### src/rtl/apb_cmd_master.sv
// apb_cmd_master: single-outstanding APB3 initiator driven by a valid/ready command channel
// Ports: clk/rst_n; cmd_* request channel (valid/ready, write, addr, wdata);
// rsp_* response channel (valid/ready, rdata, err, timeout); APB3 master signals
// psel/penable/pwrite/paddr/pwdata out, pready/pslverr/prdata in.
// TIMEOUT_CYCLES bounds ACCESS wait states (0 disables the abort).
module apb_cmd_master #(
  parameter int TIMEOUT_CYCLES = 255
) (
  input  logic        clk,
  input  logic        rst_n,
  input  logic        cmd_valid_i,
  output logic        cmd_ready_o,
  input  logic        cmd_write_i,
  input  logic [31:0] cmd_addr_i,
  input  logic [31:0] cmd_wdata_i,
  output logic        rsp_valid_o,
  input  logic        rsp_ready_i,
  output logic [31:0] rsp_rdata_o,
  output logic        rsp_err_o,
  output logic        rsp_timeout_o,
  output logic        psel_o,
  output logic        penable_o,
  output logic        pwrite_o,
  output logic [31:0] paddr_o,
  output logic [31:0] pwdata_o,
  input  logic        pready_i,
  input  logic        pslverr_i,
  input  logic [31:0] prdata_i
);
  localparam int CW = TIMEOUT_CYCLES > 0 ? $clog2(TIMEOUT_CYCLES + 1) : 1;
  localparam logic [CW-1:0] LIM = CW'(TIMEOUT_CYCLES > 0 ? TIMEOUT_CYCLES - 1 : 0);
  typedef enum logic [1:0] {IDLE, SETUP, ACCESS, RESP} state_t;
  state_t state, state_nx;
  logic [CW-1:0] cnt;
  logic timeout;
  assign timeout = (TIMEOUT_CYCLES != 0) && (cnt == LIM);
  // Control outputs decode straight from the state register so reset drops them asynchronously.
  always_comb begin
    state_nx = state;
    case (state)
      IDLE:   state_nx = cmd_valid_i ? SETUP : IDLE;
      SETUP:  state_nx = ACCESS;
      ACCESS: state_nx = (pready_i || timeout) ? RESP : ACCESS;
      RESP:   state_nx = rsp_ready_i ? IDLE : RESP;
    endcase
    cmd_ready_o = state == IDLE;
    psel_o      = state == SETUP || state == ACCESS;
    penable_o   = state == ACCESS;
    rsp_valid_o = state == RESP;
  end
  always_ff @(posedge clk or negedge rst_n) begin
    if (!rst_n) begin
      state         <= IDLE;
      cnt           <= '0;
      pwrite_o      <= 1'b0;
      paddr_o       <= '0;
      pwdata_o      <= '0;
      rsp_rdata_o   <= '0;
      rsp_err_o     <= 1'b0;
      rsp_timeout_o <= 1'b0;
    end else begin
      state <= state_nx;
      if (state == IDLE && cmd_valid_i) begin
        pwrite_o <= cmd_write_i;
        paddr_o  <= cmd_addr_i;
        pwdata_o <= cmd_wdata_i;
      end
      // Saturating so the counter cannot wrap when the timeout is disabled.
      if (state == SETUP)
        cnt <= '0;
      else if (state == ACCESS && !pready_i && cnt != '1)
        cnt <= cnt + CW'(1);
      // pready_i takes priority over a simultaneous timeout.
      if (state == ACCESS && pready_i) begin
        rsp_rdata_o   <= pwrite_o ? '0 : prdata_i;
        rsp_err_o     <= pslverr_i;
        rsp_timeout_o <= 1'b0;
      end else if (state == ACCESS && timeout) begin
        rsp_rdata_o   <= '0;
        rsp_err_o     <= 1'b1;
        rsp_timeout_o <= 1'b1;
      end
    end
  end
endmodule

### config.mk
export PLATFORM = ihp-sg13g2
export DESIGN_NAME = apb_cmd_master
export DESIGN_NICKNAME = d
export VERILOG_FILES = /design/src/rtl/apb_cmd_master.sv
export SDC_FILE = /design/constraint.sdc
export NUM_CORES = 1
export LEC_CHECK = 0
export BUFFER_PORTS_ARGS = -buffer_cell sg13g2_buf_2
export CAP_MARGIN = 25
export CELL_PAD_IN_SITES_DETAIL_PLACEMENT = 1
export CELL_PAD_IN_SITES_GLOBAL_PLACEMENT = 2
export CORE_UTILIZATION = 35
export DETAILED_ROUTE_END_ITERATION = 16
export PLACE_DENSITY_LB_ADDON = 0.1
export SLEW_MARGIN = 25
export SYNTH_ARGS = -nofsm -noshare
export SYNTH_HDL_FRONTEND = slang
export SYNTH_SLANG_ARGS = --single-unit
### constraint.sdc
create_clock -name clk -period 2.6 [get_ports clk]
set_clock_uncertainty 0.1 [all_clocks]
set_input_delay 0.52 -clock clk [delete_from_list [all_inputs] [get_ports clk]]
set_output_delay 0.52 -clock clk [all_outputs]
set_load 0.01 [all_outputs]
==> flow_metrics.tcl, run 1 <==
set metrics [dict create \
    status "finished with violations" \
    violations "max-fanout violations" \
    worstSetupStartpointType "flop" \
    instances_no_fill 605 \
    maxCapViolCount 0 \
    drc 0 \
    syn-num-nets 458 \
    min_period_ns 1.710 \
    drv_fanout 1 \
    n_tap_cell 0 \
    layout.nets 707 \
    netlist_area_um2 8170 \
    dpl.hpwl_mm 16.00 \
    seq_power_share_pct 53.7 \
    placed_cells 585 \
    drive_above_1_share_pct 37.85 \
    grt_pass1_vias 4002 \
    cts_resized 0 \
    initial_core_util_pct 35.51 \
    drt-total-wl_mm 19.17 \
    port_buffers 205 \
    hold_ws_ns 0.1888 \
    dr_wl_metal3_mm 9.169 \
    critPathSlowestCell "dfrbpq_1" \
    final_antenna_net_count 0 \
    finalCritPeriodShare_pct 65.75 \
    wire_per_inst_um 31.68 \
    synthCells 355 \
    grt_pass1_wl_mm 28.84 \
    cts_hold_buffers 0 \
    cpPeakStageDelay_ns 0.23 \
    ys.flop_type "dfrbpq_1" \
    powerDensity_nw_per_um2 628.6 \
    die_h_um 187.8 \
    power.switching_mw 1.624 \
    tns_ns 0 \
    worstSetupEndpointType "output pin" \
    grt_use_total_pct 7.372 \
    wl_metal4_um 85 \
    synthMuxAreaShare_pct 14.66 \
    vias 3390 \
    postSynthAreaPerCell_um2 23.01 \
    clk_latency_ns 0.30 \
    critical_path_arrival_ns 1.09 \
    fmax_mhz 584.9 \
    ys_ff_latch 109 \
    vdd_drop_max_mv 3.114 \
    power_frac_comb_pct 26.0 \
    cts_tree "done" \
    htreeDepth 4 \
    power.leakage_nw 788.3 \
    switching_share_pct 23.75 \
    seq_area_frac_synth_pct 65.37 \
    rsz0062_at_grt "false" \
    yosys.area_share.simple_pct 4.620 \
    grt_overflow_total 0 \
    die_area_um2 35260 \
    synth_comb_area_leader "multiplexers" \
    numCtsBuffers 17 \
    synth-xor-area-share_pct 0 \
    place_congestion 0.5724 \
    antenna_found_initial 0 \
    clockBufferDepth 2 \
    postCtsSetupBuffers 0 \
    p_int_mw 5.213 \
    clockPowerShare_pct 20.3 \
    crit_type "flop to output pin" \
    yosys_warnings 1 \
    num_antenna_cells 0 \
    dr.pass1.iters 4 \
    cts_root_buf "buf_8" \
    drt_iter0_markers 76 \
    ys_types 25 \
    fp.dieW_um 187.8 \
    critPathRequiredTime_ns 1.98 \
    wl_metal2_mm 9.910 \
    hold_path.class "flop to flop" \
    grt_max_degree 17 \
    path_clk_slew_ns 0.03 \
    timing.final.hold_violations 0 \
    pin_count 206 \
    core_area_um2 23010 \
    vias_per_cell 5.603 \
    syn_to_final_growth_pct 33.13 \
    maxSlewViolCount 0 \
    cp_max_fo 8 \
    tightest_slew_ns 0.2721 \
    fill_cells 1506 \
    std_cell_rows 40 \
    worstPathCellList "nand2b_1 > buf_1 > inv_2 > buf_2" \
    synth-compound-area-share_pct 9.668 \
    finalSetupViolCount 0 \
    numClockSinks 109 \
    slew_headroom_pct 89.15 \
]
power by group through the flow:
| stage | logic, mW | clock network (mW) | registers [mW] |
|---|---|---|---|
| 5_1_grt | 1.95 | 1.48 | 3.76 |
| 2_1_floorplan | 0.790 | 0 | 3.77 |
| 3_3_place_gp | 1.78 | 0 | 3.70 |
| 4_1_cts | 1.81 | 1.42 | 3.69 |
| 6_report | 1.78 | 1.39 | 3.67 |
| 3_5_place_dp | 1.82 | 0 | 3.70 |
flip-flops by register name (all words and copies together) (netlist names):
register       cells
rsp_rdata_o       32
rsp_timeout_o      1
state              2
paddr_o           32
pwdata_o          32
rsp_err_o          1
pwrite_o           1
cnt                8
through the flow:
step / power (mW) / area (um2) / utilization (%) / setup WS, ns
floorplan: 4.565 / 8170 / - / 1.321
global placement: 5.472 / 10110 / 43.95 / 0.9712
detailed placement: 5.519 / 10110 / 43.95 / 0.9274
CTS: 6.928 / 10880 / 47.28 / 0.8583
finish: 6.838 / 10880 / 47.28 / 0.8904
global route: 7.184 / 10880 / 47.28 / 0.7916
cell families after synthesis:
| family | after synthesis |
|---|---|
| flops | 109 |
| mux | 66 |
| simple gates | 40 |
| buf+inv | 60 |
| compound gates | 80 |
synthesized netlist by cell type (2+ instances only):
cell | instances | area share [%]
a21oi_1 | 10 | 1.1
a22oi_1 | 34 | 4.5
and2_1 | 2 | 0.22
and4_1 | 2 | 0.36
buf_1 | 8 | 0.71
buf_4 | 5 | 0.89
buf_8 | 4 | 1.2
dfrbpq_1 | 109 | 65
inv_1 | 41 | 2.7
mux2_1 | 66 | 15
nand2_1 | 7 | 0.62
nand2b_1 | 2 | 0.22
nand3_1 | 8 | 0.89
nand4_1 | 2 | 0.27
nor2_1 | 6 | 0.53
nor2b_1 | 2 | 0.22
nor3_1 | 5 | 0.56
o21ai_1 | 35 | 3.9
layout make-up:
type / instances / area [um2] / share of cell area (%)
Inverter: 42 / 230.4 / 2.118
Multi-Input combinational cell: 186 / 2366 / 21.75
Sequential cell: 109 / 5340 / 49.09
Clock inverter: 3 / 16.33 / 0.1501
Timing Repair Buffer: 248 / 2175 / 20.00
Clock buffer: 17 / 749.3 / 6.889
routing by layer:
layer	vias up	share of wire [%]	global-route usage (%)
Metal5	-	0	0
Metal4	0	0.44	0
Metal3	16	48	12.58
Metal2	1543	52	17.39
Metal1	1831	-	-
worst paths after layout:
check / slack [ns] / start / endpoint / depth (start not counted)
max in group asynchronous: 1.31 / rst_n / pwdata_o[21] / 4
setup reg to reg: 1.01 / cnt[5] / rsp_rdata_o[0] / 6
setup / recovery: 0.89 / state[0] / penable_o / 4
hold / removal: 0.19 / rsp_err_o / rsp_err_o / 2
hold reg to reg: 0.19 / rsp_err_o / rsp_err_o / 2
min in group asynchronous: 0.37 / rst_n / pwdata_o[25] / 1
critical path, delay by kind of cell (launching register included):
family                 cells  cell delay (ns)
buffers and inverters      3             0.42
flip-flops                 1             0.23
AND/OR/NAND/NOR            1             0.13
cells in the final DEF (no fill, tap or decap), types with 2 or more instances in the layout:
master	Yosys	final
a21oi_1	10	10
a22oi_1	34	34
and2_1	2	2
and4_1	2	2
buf_1	8	41
buf_16	0	16
buf_2	1	207
dfrbpq_1	109	109
inv_1	41	44
mux2_1	66	66
nand2_1	7	7
nand2b_1	2	2
nand3_1	8	8
nand4_1	2	2
nor2_1	6	6
nor2b_1	2	2
nor3_1	5	5
o21ai_1	35	35
(Power assumes the default switching activity.)
==> inputs of run 2 (changes only) <==
- CORE_UTILIZATION: 35 -> 32
- clock period: 2.6 -> 1.6 ns (I/O delays scaled with it)
==> run 2 against run 1 <==
Effect of this change: the run still ends with max-fanout violations unresolved; combinational power rose by 67%; non-clock buffer count rose by 3; cell area rose by 1.2%; critical endpoint is now psel_o.
==> flow_metrics.tcl, run 2 (same netlist as run 1, synthesis figures left out) <==
set metrics [dict create \
    status "finished with violations" \
    violations "max-fanout violations" \
    dpl.hpwl_mm 16.58 \
    wire_per_inst_um 33.03 \
    drv_fanout 1 \
    hold_path.class "input port to flop" \
    reg2regPathDepth 5 \
    drive_above_1_share_pct 39.31 \
    numClockSinks 109 \
    grt_max_degree 17 \
    hold_depth 2 \
    grt_use_total_pct 7.121 \
    grt_pass1_vias 3955 \
    vias_per_cell 5.709 \
    place_congestion 0.6149 \
    reg2reg_to "pwdata_o[8]" \
    tightest_slew_ns 0.3375 \
    cts_resized 0 \
    rsz0062_at_grt "false" \
    timing.final.hold_violations 0 \
    final_core_util_pct 44.56 \
    syn_to_final_growth_pct 34.69 \
    drt_iter0_markers 97 \
    reg2reg_from "state[0]" \
    cp_max_fo 7 \
    n_tap_cell 0 \
    power.leakage_nw 888.0 \
    powerDensity_nw_per_um2 1019 \
    drc 0 \
    fill_cells 1629 \
    finalCritPeriodShare_pct 93.27 \
    die_area_um2 37940 \
    postCtsSetupBuffers 0 \
    multi_input_area_um2 2366 \
    fp.dieW_um 194.8 \
    vias 3471 \
    drt-total-wl_mm 20.09 \
    min_period_ns 1.492 \
    crit_type "flop to output pin" \
    hp-start "rsp_ready_i" \
    tns_ns 0 \
    finalSetupViolCount 0 \
    r2r_setup_slack_ns 0.24 \
    fmax_mhz 670.1 \
    cts_hold_buffers 0 \
    maxSlewViolCount 0 \
    critPathRequiredTime_ns 1.18 \
    cts_root_buf "buf_8" \
    worstSetupStartpointType "flop" \
    vdd_drop_max_mv 9.607 \
    critical_path_arrival_ns 1.07 \
    pin_count 206 \
    path_clk_slew_ns 0.03 \
    htreeDepth 4 \
    num_antenna_cells 0 \
    layout.nets 710 \
    core_area_um2 24700 \
    wl_metal4_um 23 \
    final_antenna_net_count 0 \
    clockBufferDepth 2 \
    antenna_found_initial 0 \
    dr.pass1.iters 4 \
    wl_metal2_mm 10.00 \
    die_h_um 194.8 \
    dr_wl_metal3_mm 10.06 \
    port_buffers 205 \
    grt_pass1_wl_mm 29.89 \
    final_cell_mix "buf_2 (211), dfrbpq_1 (109), mux2_1 (66)" \
    clk_latency_ns 0.30 \
    largest_registers "paddr_o (32), pwdata_o (32), rsp_rdata_o (32)" \
    std_cell_rows 41 \
    numCtsBuffers 17 \
    slew_headroom_pct 86.54 \
    maxCapViolCount 0 \
    cts_tree "done" \
    worstSetupEndpointType "output pin" \
    holdPathEnd "state[1]" \
    grt_overflow_total 0 \
    final_common_cell "buf_2" \
    seqCellArea_um2 5340 \
    initial_core_util_pct 33.08 \
]
## run 2: where the power goes
group          internal [mW]  total (mW)  switching, mW
Combinational           1.58        2.97           1.40
Clock                   1.50        2.26          0.758
Sequential              5.45        5.98          0.525
## run 2: worst max-delay path, stage by stage (launching register included)
cell      delay (ns)
dfrbpq_1        0.22
nand2b_1        0.22
buf_1           0.17
nand2_1         0.06
buf_2           0.10
## run 2: final cells by class
type,count,area share (%)
clock inverters,3,0.1484
flip-flops and latches,109,48.52
clock buffers,17,6.810
inverters,42,2.094
multi-input cells,186,21.50
repair buffers,251,20.92
## run 2: worst max path at each step
stage              from         endpoint  cells after the start
3_5_place_dp   pready_i  rsp_rdata_o[17]                      6
4_1_cts        state[0]           psel_o                      4
2_1_floorplan    cnt[5]   rsp_rdata_o[0]                      6
3_3_place_gp   pready_i  rsp_rdata_o[22]                      6
5_1_grt        state[1]           psel_o                      4
6_report       state[0]           psel_o                      4
## run 2: stage by stage
stage / hold slack, ns / setup slack [ns] / instance area (um2) / total power, mW / cells
floorplan: 0.1841 / 0.5016 / 8170 / 7.418 / 355
global placement: 0.1996 / 0.2560 / 10240 / 8.991 / 588
detailed placement: 0.2034 / 0.2173 / 10240 / 9.055 / 588
CTS: 0.08658 / 0.06875 / 11000 / 11.35 / 608
global route: 0.08061 / 0.002127 / 11000 / 11.79 / 608
finish: 0.09172 / 0.1077 / 11000 / 11.21 / 608
## run 2: routing by layer
metal	share of wire [%]	vias to the layer above	GRT usage, %
Metal3	50	4	12.51
Metal1	-	1840	-
Metal2	50	1627	16.34
Metal5	0	-	0
Metal4	0.11	0	0
==> inputs of run 3 (changes only) <==
- CORE_ASPECT_RATIO: unset -> 0.7
==> run 3 against run 2 <==
Effect of this change: the run still ends with max-fanout violations unresolved; cell area fell by 0.12%; fmax rose by 1.9%; flip-flop and latch count did not move; critical endpoint is now penable_o; largest power group unchanged; highest routed layer unchanged.
==> flow_metrics.tcl, run 3 (same netlist as run 1, synthesis figures left out) <==
set metrics [dict create \
    status "finished with violations" \
    violations "max-fanout violations" \
    htreeDepth 4 \
    core_area_um2 24490 \
    slew_headroom_pct 89.98 \
    port_buffers 205 \
    fmax_mhz 682.9 \
    postCtsSetupBuffers 0 \
    grt_max_degree 17 \
    place_congestion 0.5493 \
    maxSlewViolCount 0 \
    cts_root_buf "buf_8" \
    largest_registers "paddr_o (32), pwdata_o (32), rsp_rdata_o (32)" \
    crit_type "flop to output pin" \
    drt-total-wl_mm 20.49 \
    critical_path_arrival_ns 1.04 \
    numClockSinks 109 \
    worstSetupEndpointType "output pin" \
    final_cell_mix "buf_2 (210), dfrbpq_1 (109), mux2_1 (66)" \
    maxCapViolCount 0 \
    vias_per_cell 5.734 \
    cpPeakStageDelay_ns 0.25 \
    initial_core_util_pct 33.36 \
    worstSetupStartpointType "flop" \
    worstPathCellList "nand2b_1 > inv_2 > buf_2" \
    cts_tree "done" \
    hold_depth 2 \
    fp.dieW_um 226.0 \
    dr.pass1.iters 4 \
    hold_path.class "input port to flop" \
    finalCritPeriodShare_pct 91.53 \
    worst_slack_ns 0.1356 \
    powerDensity_nw_per_um2 1021 \
    cts_resized 0 \
    vias 3492 \
    num_antenna_cells 0 \
    numCtsBuffers 17 \
    final_antenna_net_count 0 \
    min_period_ns 1.464 \
    fill_cells 1601 \
    vdd_drop_max_mv 8.957 \
    cts_hold_buffers 0 \
    clockBufferDepth 2 \
    hold_ws_ns 0.08386 \
    layout.nets 711 \
    pre_cts_ws_ns 0.1840 \
    tightest_slew_ns 0.2513 \
    drt_iter0_markers 122 \
    drc 0 \
    instances_no_fill 609 \
    syn_to_final_growth_pct 34.53 \
    seqCellArea_um2 5340 \
    cp_max_fo 8 \
    std_cell_rows 34 \
    clk_latency_ns 0.30 \
    drive_above_1_share_pct 39.08 \
    critPathRequiredTime_ns 1.18 \
    grt_use_total_pct 7.112 \
    die_area_um2 38120 \
    drv_fanout 1 \
    power.leakage_nw 879.1 \
    n_tap_cell 0 \
    die_h_um 168.7 \
    pin_count 206 \
    timing.final.hold_violations 0 \
    grt_pass1_wl_mm 30.37 \
    final_common_cell "buf_2" \
    critPathSlowestCell "nand2b_1" \
    multi_input_area_um2 2366 \
    grt_pass1_vias 4121 \
    grt_overflow_total 0 \
    power.total_mw 11.22 \
    placed_cells 589 \
    antenna_found_initial 0 \
    finalSetupViolCount 0 \
    path_clk_slew_ns 0.03 \
    reg2regPathDepth 5 \
    dpl.hpwl_mm 16.87 \
    rsz0062_at_grt "false" \
    wire_per_inst_um 33.65 \
    tns_ns 0 \
]
[run 3: changes by cell type in the layout (fill, tap and decap cells not counted), sizes merged]
| cell | delta |
|---|---|
| buf | +1 |
[run 3: metrics by stage]
stage	instance area, um2	util [%]
finish	10990	44.88
detailed placement	10230	41.75
global route	10990	44.88
CTS	10990	44.88
floorplan	8170	-
global placement	10230	41.75
[run 3: worst paths after layout]
check,startpoint,end,slack (ns)
setup / recovery,state[0],penable_o,0.14
hold / removal,rsp_ready_i,state[1],0.08
setup reg to reg,cnt[5],rsp_rdata_o[27],0.18
hold reg to reg,rsp_err_o,rsp_err_o,0.21
max in group asynchronous,rst_n,paddr_o[14],0.78
min in group asynchronous,rst_n,paddr_o[8],0.18
[run 3: layer usage]
metal	vias up	global-route usage [%]	share of wire (%)	wire length, um
Metal5	-	0	0	0
Metal4	0	0	0.024	5
Metal3	5	12.41	47	9707
Metal2	1647	16.43	53	10780
Metal1	1840	-	-	-
[run 3: power by group]
group,switching (mW),total [mW],internal [mW]
combinational,1.40,2.96,1.56
clock,0.777,2.28,1.50
sequential,0.536,5.99,5.45
total,2.71,11.2,8.51
[run 3: layout make-up]
cell class                 instances  area share [%]
timing repair buffer             252           20.83
clock inverter                     3          0.1486
clock buffer                      17           6.817
sequential                       109           48.58
inverter                          42           2.096
multi-input combinational        186           21.53
[run 3: critical path: cells and delay by family (launching register included)]
kind / cells / cell delay [ns]
buffers and inverters: 2 / 0.29
flip-flops: 1 / 0.21
AND/OR/NAND/NOR: 1 / 0.25
